===== src/rtl/rv32i_inst_pkg.sv =====
// Shared RV32I definitions: the canonical NOP encoding and the fetch-group
// bundle passed from IF to ID.
package RV32I_Inst_Pkg;

  localparam logic [31:0] INST_NOP = 32'h0000_0013;  // addi x0, x0, 0

  // Widest fetch group the front end produces; narrower configs use the low lanes.
  localparam int FG_LANES = 2;
  localparam int FG_XLEN  = 32;

  typedef struct packed {
    logic [FG_LANES-1:0][FG_XLEN-1:0] instr;
    logic [FG_LANES-1:0][FG_XLEN-1:0] addr;
    logic [FG_LANES-1:0]              lane_valid;
  } fetch_group_t;

endpackage


===== src/rtl/if_id_queue_ctrl.sv =====
// Occupancy and pointer bookkeeping for the IF/ID queue. Flush returns to the
// empty state and drops any same-cycle push or pop.
module if_id_queue_ctrl #(
  parameter int DEPTH = 2,
  localparam int PTR_W = $clog2(DEPTH),
  localparam int CNT_W = $clog2(DEPTH + 1)
) (
  input  logic             clk,
  input  logic             rst_sync,
  input  logic             flush,
  input  logic             push,
  input  logic             pop,
  output logic [PTR_W-1:0] wr_ptr,
  output logic [PTR_W-1:0] rd_ptr,
  output logic [CNT_W-1:0] count
);

  logic [PTR_W-1:0] wr_ptr_reg, wr_ptr_next;
  logic [PTR_W-1:0] rd_ptr_reg, rd_ptr_next;
  logic [CNT_W-1:0] count_reg, count_next;

  // DEPTH is a power of two, so pointers wrap naturally at PTR_W bits.
  always_comb begin
    wr_ptr_next = wr_ptr_reg;
    rd_ptr_next = rd_ptr_reg;
    count_next  = count_reg;
    if (flush) begin
      wr_ptr_next = '0;
      rd_ptr_next = '0;
      count_next  = '0;
    end else begin
      if (push) wr_ptr_next = wr_ptr_reg + PTR_W'(1);
      if (pop)  rd_ptr_next = rd_ptr_reg + PTR_W'(1);
      case ({push, pop})
        2'b10:   count_next = count_reg + CNT_W'(1);
        2'b01:   count_next = count_reg - CNT_W'(1);
        default: count_next = count_reg;
      endcase
    end
  end

  always_ff @(posedge clk) begin
    if (rst_sync) begin
      wr_ptr_reg <= '0;
      rd_ptr_reg <= '0;
      count_reg  <= '0;
    end else begin
      wr_ptr_reg <= wr_ptr_next;
      rd_ptr_reg <= rd_ptr_next;
      count_reg  <= count_next;
    end
  end

  assign wr_ptr = wr_ptr_reg;
  assign rd_ptr = rd_ptr_reg;
  assign count  = count_reg;

endmodule


===== src/rtl/if_id_queue.sv =====
// IF/ID decoupling queue: holds up to DEPTH fetch groups and presents the head
// group to decode, substituting NOPs for invalid lanes and empty cycles.
module if_id_queue
  import RV32I_Inst_Pkg::*;
#(
  parameter int LANES = 1,
  parameter int DEPTH = 2,
  parameter int XLEN  = 32,
  localparam int CNT_W = $clog2(DEPTH + 1)
) (
  input  logic                  clk,
  input  logic                  rst_sync,
  input  logic                  flush,
  input  logic                  in_valid,
  output logic                  in_ready,
  input  logic [LANES*XLEN-1:0] instr_if,
  input  logic [LANES*XLEN-1:0] instr_addr_if,
  input  logic [LANES-1:0]      lane_valid_if,
  output logic                  out_valid,
  input  logic                  out_ready,
  output logic [LANES*XLEN-1:0] instr_if_id,
  output logic [LANES*XLEN-1:0] instr_addr_if_id,
  output logic [LANES-1:0]      lane_valid_if_id,
  output logic [CNT_W-1:0]      count
);

  localparam int PTR_W = $clog2(DEPTH);

  logic [PTR_W-1:0] wr_ptr, rd_ptr;
  logic [CNT_W-1:0] count_q;
  logic             push, pop;

  logic [LANES*XLEN-1:0] instr_mem      [DEPTH];
  logic [LANES*XLEN-1:0] addr_mem       [DEPTH];
  logic [LANES-1:0]      lane_valid_mem [DEPTH];

  logic [LANES*XLEN-1:0] head_instr;
  logic [LANES*XLEN-1:0] head_addr;
  logic [LANES-1:0]      head_lane_valid;

  // Reset masks the outputs combinationally so the empty view holds during reset too.
  assign in_ready  = rst_sync || (count_q < CNT_W'(DEPTH));
  assign out_valid = !rst_sync && (count_q != '0);
  assign count     = rst_sync ? '0 : count_q;
  assign push      = in_valid && in_ready;
  assign pop       = out_valid && out_ready;

  if_id_queue_ctrl #(.DEPTH(DEPTH)) u_ctrl (
    .clk      (clk),
    .rst_sync (rst_sync),
    .flush    (flush),
    .push     (push),
    .pop      (pop),
    .wr_ptr   (wr_ptr),
    .rd_ptr   (rd_ptr),
    .count    (count_q)
  );

  always_ff @(posedge clk) begin
    if (rst_sync) begin
      for (int i = 0; i < DEPTH; i++) begin
        instr_mem[i]      <= '0;
        addr_mem[i]       <= '0;
        lane_valid_mem[i] <= '0;
      end
    end else if (push && !flush) begin
      instr_mem[wr_ptr]      <= instr_if;
      addr_mem[wr_ptr]       <= instr_addr_if;
      lane_valid_mem[wr_ptr] <= lane_valid_if;
    end
  end

  assign head_instr      = instr_mem[rd_ptr];
  assign head_addr       = addr_mem[rd_ptr];
  assign head_lane_valid = lane_valid_mem[rd_ptr];

  generate
    for (genvar gi = 0; gi < LANES; gi++) begin : g_lane
      assign instr_if_id[gi*XLEN +: XLEN] = (out_valid && head_lane_valid[gi])
                                          ? head_instr[gi*XLEN +: XLEN]
                                          : XLEN'(INST_NOP);
    end
  endgenerate

  // Addresses are never bubbled; they always track the slot at the read pointer.
  assign instr_addr_if_id = rst_sync ? '0 : head_addr;
  assign lane_valid_if_id = out_valid ? head_lane_valid : '0;

endmodule


===== config.mk =====
export PLATFORM = asap7
export DESIGN_NAME = if_id_queue
export DESIGN_NICKNAME = d
export VERILOG_FILES = /design/src/rtl/rv32i_inst_pkg.sv /design/src/rtl/if_id_queue_ctrl.sv /design/src/rtl/if_id_queue.sv
export SDC_FILE = /design/constraint.sdc
export NUM_CORES = 1
export LEC_CHECK = 0
export BUFFER_PORTS_ARGS = -buffer_cell BUFx4_ASAP7_75t_R
export CAP_MARGIN = 20
export CORE_ASPECT_RATIO = 0.6
export CORE_UTILIZATION = 55
export CORNER = TC
export CTS_BUF_LIST = BUFx4_ASAP7_75t_R
export CTS_CLUSTER_SIZE = 20
export DETAILED_ROUTE_END_ITERATION = 8
export GPL_TIMING_DRIVEN = 1
export MAX_ROUTING_LAYER = M5
export PLACE_DENSITY = 0.88
export RECOVER_POWER = 50
export SYNTH_ARGS = -nofsm -noshare
export SYNTH_HDL_FRONTEND = slang
export SYNTH_SLANG_ARGS = --single-unit
export TNS_END_PERCENT = 100

===== constraint.sdc =====
# times in ps, capacitances in fF
create_clock -name clk -period 530 [get_ports clk]
set_clock_uncertainty 20 [all_clocks]
set_input_delay 26.5 -clock clk [delete_from_list [all_inputs] [get_ports clk]]
set_output_delay 26.5 -clock clk [all_outputs]
set_load 1 [all_outputs]

==> results of run 1 <==
-- worst max-delay path by stage --
stage | startpoint | endpoint | cells past startpoint
6_report | rst_sync | instr_addr_if_id[28] | 5
5_1_grt | rst_sync | instr_addr_if_id[8] | 5
4_1_cts | flip-flop | instr_if_id[9] | 5
3_5_place_dp | flip-flop | instr_if_id[9] | 5
3_3_place_gp | flip-flop | instr_if_id[26] | 5
2_1_floorplan | u_ctrl.count[1] | instr_mem[0][17] | 6
-- per-stage QoR --
stage	util (%)	area (µm²)	worst slack (ps)
3_3_place_gp	62.5	113	182
3_5_place_dp	62.5	113	177
4_1_cts	69.9	126	93.0
2_1_floorplan	-	103	287
5_1_grt	70.1	127	44.7
6_report	70.1	127	55.2
-- area by class of cell --
type	instances	area, µm²	area share [%]
Timing Repair Buffer	302	26.3	20.8
Clock inverter	13	1.01	0.795
Multi-Input combinational cell	548	52.8	41.8
Sequential cell	135	39.4	31.1
Clock buffer	18	1.84	1.45
Tap cell	76	2.22	1.75
Inverter	67	2.95	2.33
-- critical path, delay by kind of cell --
family          cells  cell delay [ps]
buf+inv             4              289
compound gates      1               88
-- placed cells by master (no fill, tap or decap), drive strengths merged --
master,n
OA21,69
BUF,320
AND4,65
AND3,2
AO21,69
OR3,2
AND2,7
AOI21,3
NAND2,67
OR2,1
OA211,62
XNOR2,1
INV,80
OR4,65
DFFHQN,135
OAI21,1
NOR2,134
-- cells in the mapped netlist, drive strengths merged --
master	instances
AND3	2
INV	67
AND2	7
AO21	69
OR2	1
OR4	65
AND4	65
OA211	62
NOR2	134
BUF	94
OA21	69
OR3	2
NAND2	67
DFFHQN	135
AOI21	3
OAI21	1
XNOR2	1
-- where the power goes --
group          switching [W]  leakage (nW)  internal (W)
Combinational      0.0000502          95.2     0.0000548
Sequential        0.00000994          30.1      0.000317
Clock               0.000117          3.25     0.0000704
-- kinds of logic (layout without fill, tap and decap cells) --
| family | Yosys count | after routing |
|---|---|---|
| AO/OA/AOI/OAI | 204 | 204 |
| XOR/XNOR | 1 | 1 |
| buffers and inverters | 161 | 400 |
| flip-flops | 135 | 135 |
| AND/OR/NAND/NOR | 343 | 343 |
-- per-layer routing --
metal	part of all wire, %	track usage [%]
M6	0	-
M7	0	-
M2	38	27.6
M5	2.5	2.32
M4	13	4.63
M3	46	22.5
-- timing repair --
item,in CTS,in global routing
hold endpoints to repair,134,4
hold buffers,146,4
gates resized for setup,0,0
==> impl_metrics.json, run 1 <==
{
  "numPortBuffers": 138,
  "n_antenna_cell": 0,
  "grt_pass1_vias": 7918,
  "min_to": "addr_mem[1][26]",
  "insertion_delay_ps": 74,
  "power_w": 0.000620,
  "fin_crit_ps": 475,
  "start_util_pct": 56.8,
  "synth_compound_area_share_pct": 20.3,
  "synthTopCellsByArea": "DFFHQNx1, NOR2x1, OA211x2",
  "postCtsSetupBuffers": 0,
  "maxSlewHeadroom_pct": -5.54,
  "grt_pass1_wl_um": 3840,
  "wl_per_cell_um": 2.09,
  "setup_viol": 0,
  "post_drt_via_cell_ratio": 7.44,
  "tightestPinTransition_ps": 338,
  "hold_ws_ps": 3.31,
  "power.leakage_nw": 128,
  "grt_max_degree": 132,
  "yosys.area.top_type_share_pct": 38.4,
  "cts_tree": "done",
  "syn-cell-area_um2": 103,
  "hold_viol": 0,
  "regToRegSetupSlack_ps": 169,
  "std_cell_rows": 38,
  "hpwlAfterDp_um": 1360,
  "drt_pass1_iterations": 4,
  "crit_path_end_kind": "primary output",
  "p_per_area_nw_per_um2": 4900,
  "grt_remaining_overflow": 0,
  "drt_iter0_markers": 222,
  "fill_cells": 883,
  "synthesis.area_per_instance_um2": 0.122,
  "cts_num_sinks": 135,
  "ir_worst_vdd_mv": 1.72,
  "ys_seq_elements": 135,
  "critical_path.slowest_cell": "INVx1",
  "fp.dieW_um": 19.6,
  "final_nets": 1141,
  "violations": "slew limit",
  "ant_nets": 0,
  "drv_cap": 0,
  "drt-total-wl_um": 2420,
  "m2_length_um": 927,
  "worstPathRequired_ps": 484,
  "synth_adder_area_share_pct": 0,
  "crit_fanout": 44,
  "syn_to_final_growth_pct": 23.3,
  "slowest_delay_ps": 142,
  "reg2reg_to": "instr_mem[0][16]",
  "drive_above_1_share_pct": 44.0,
  "gp_congestion": 0.580,
  "grt_setup_unrepaired": "false",
  "final_cells": 1159,
  "crit_top_cell": "BUFx2",
  "synth-xor-area-share_pct": 0.156,
  "critPathArrivalTime_ps": 428,
  "worstHoldPathType": "in -> reg",
  "syn_nets": 914,
  "hp-start": "instr_addr_if[26]",
  "synth-seq-area-share_pct": 38.4,
  "clockBufferDepth": 2,
  "yosysUniqueCellTypes": 20,
  "yosys_warnings": 1,
  "cts_buffers": 17,
  "synth_comb_area_leader": "simple AND/OR/NAND/NOR gates",
  "syn_inst": 844,
  "rr_startpoint": "u_ctrl.count[1]",
  "clockRootBuffer": "BUFx4",
  "dp.cells": 978,
  "die_y_um": 12.6,
  "crit_chain": "BUFx2 > BUFx2 > INVx1 > OA211x2 > BUFx4",
  "die-area_um2": 247,
  "worstRegToRegCells": 5,
  "finalCritPeriodShare_pct": 89.6,
  "core_region_area_um2": 181,
  "path_class": "in -> out",
  "synth_top_area_cell": "DFFHQNx1",
  "synth-simple-area-share_pct": 31.1,
  "wl_m4_um": 307,
  "fin_tns_setup_ps": 0,
  "whs_path_depth": 4,
  "start_kind": "input port",
  "largest_registers": "addr_mem (64), instr_mem (64)",
  "grt_use_total_pct": 15.2,
  "timing.fmax_ghz": 2.11,
  "maxSlewViolCount": 56,
  "io_pins": 139,
  "drc_errors": 0,
  "status": "finished with violations",
  "htree_levels": 4,
  "vias": 8625,
  "path_clk_slew_ps": 22,
  "wl_m3_um": 1120
}
No activity file was read; power rests on OpenSTA's default activity.
==> run 2: changes to the inputs <==
Settings changed: CORE_ASPECT_RATIO 0.6 to 1.1.
==> run 2 against run 1 <==
Effect of this change:
- largest power group unchanged
- die area fell by 0.70%
- via count fell by 2.2%
- setup slack improved by 24 ps
- critical path type is now reg -> out
- the flow now finishes without violations
==> impl_metrics.json, run 2 (same netlist as run 1, synthesis figures left out) <==
{
  "hold_viol": 0,
  "maxSlewHeadroom_pct": 20.1,
  "fp.dieW_um": 15.0,
  "start_kind": "flip-flop",
  "vias": 8437,
  "status": "finished, final reports clean",
  "critPathArrivalTime_ps": 404,
  "clockBufferDepth": 2,
  "fill_cells": 839,
  "critPathTopFamily": "buffers and inverters",
  "die-area_um2": 245,
  "fin_crit_ps": 451,
  "final_nets": 1132,
  "grt_setup_unrepaired": "false",
  "drt_pass1_iterations": 4,
  "tightestPinTransition_ps": 256,
  "final_cell_mix": "BUFx4, BUFx2, NOR2x1",
  "slowest_delay_ps": 91,
  "grt_pass1_vias": 7886,
  "drive_above_1_share_pct": 43.5,
  "critical_path.slowest_cell": "DFFHQNx2",
  "power.leakage_nw": 127,
  "grt_pass1_wl_um": 3740,
  "swShare_pct": 28.6,
  "htree_levels": 4,
  "post_drt_via_cell_ratio": 7.16,
  "ctsResizeCount": 0,
  "power_frac_comb_pct": 16.8,
  "crit_fanout": 59,
  "path_class": "reg -> out",
  "grt_use_total_pct": 15.2,
  "hpwlAfterDp_um": 1300,
  "crit_path_end_kind": "primary output",
  "core_region_area_um2": 182,
  "maxSlewViolCount": 0,
  "worstPathRequired_ps": 484,
  "wl_per_cell_um": 2.00,
  "p_per_area_nw_per_um2": 4850,
  "seqPwrFrac_pct": 53.3,
  "switchingPower_w": 0.000176,
  "insertion_delay_ps": 73,
  "ir_worst_vdd_mv": 1.89,
  "std_cell_rows": 52,
  "drc_errors": 0,
  "cp_num_buf_inv": 2,
  "final_common_cell": "BUFx4",
  "timing.fmax_ghz": 2.22,
  "drt_iter0_markers": 258,
  "postCtsSetupBuffers": 0,
  "cts_tree": "done",
  "n_antenna_cell": 0,
  "crit_chain": "BUFx3 > AND2x2 > AO21x1 > NAND2x1 > BUFx4",
  "finalCritPeriodShare_pct": 85.1,
  "clockRootBuffer": "BUFx4",
  "syn_to_final_growth_pct": 23.5,
  "fin_tns_setup_ps": 0,
  "cts_buffers": 17,
  "grt_remaining_overflow": 0,
  "hold_ws_ps": 5.01,
  "start_util_pct": 56.4,
  "worstHoldPathType": "in -> reg",
  "numPortBuffers": 138,
  "ant_nets": 0,
  "gp_congestion": 0.580,
  "largest_registers": "addr_mem (64), instr_mem (64)",
  "io_pins": 139,
  "pwr-share-clk_pct": 29.9,
  "drv_cap": 0,
  "die_y_um": 16.3,
  "p_int_w": 0.000439,
  "setup_viol": 0,
  "path_clk_slew_ps": 25,
  "cts_num_sinks": 135,
  "drt-total-wl_um": 2360,
  "grt_max_degree": 132
}
run 2: cell type report:
type	count	area, µm²	area share, %
multi-input combinational	548	52.8	41.7
clock buffer	17	1.74	1.37
clock inverter	15	1.08	0.852
timing repair buffer	293	25.7	20.3
tap	104	3.03	2.39
inverter	67	2.95	2.32
sequential	135	39.4	31.1
run 2: metal layers:
layer,track usage (%),routed length (µm),up-vias
M7,-,0,-
M6,-,0,0
M5,2.94,71,0
M4,3.45,237,87
M3,25.2,1210,570
M2,25.0,839,4432
M1,-,-,3348
run 2: path summary, 6_finish.rpt:
path                        start                to  slack [ps]  cells after the start
setup reg to reg  u_ctrl.count[1]  instr_mem[0][16]         177                      5
setup / recovery        flip-flop    instr_if_id[0]          79                      5
hold reg to reg     u_ctrl.rd_ptr         flip-flop          49                      2
hold / removal        instr_if[5]   instr_mem[0][5]           5                      5
run 2: stage by stage:
step	instance area [µm²]	std cells	utilization [%]	power, W	worst slack [ps]
CTS	126	1173	69.4	0.000615	86.4
finish	127	1179	69.6	0.000615	79.0
detailed placement	114	1005	62.4	0.000425	162
global route	127	1179	69.6	0.000631	67.7
global placement	114	1005	62.4	0.000424	168
floorplan	103	844	-	0.000402	287
run 2: worst min-delay path, stage by stage:
cell	delay, ps
BUFx2	15
BUFx4	24
BUFx2	19
AND4x1	15
AO21x1	17
run 2: timing repair:
action / 4_1_cts / 5_1_grt
hold buffers: 136 / 6
endpoints found under the hold margin: 134 / 7
endpoints found under the setup margin: 0 / 0
run 2: power groups by stage:
stage               clock network [W]  registers (W)  logic [W]
floorplan                           0       0.000339  0.0000630
detailed placement                  0       0.000340  0.0000848
CTS                          0.000185       0.000328   0.000102
global placement                    0       0.000340  0.0000842
finish                       0.000184       0.000328   0.000104
global route                 0.000195       0.000328   0.000108
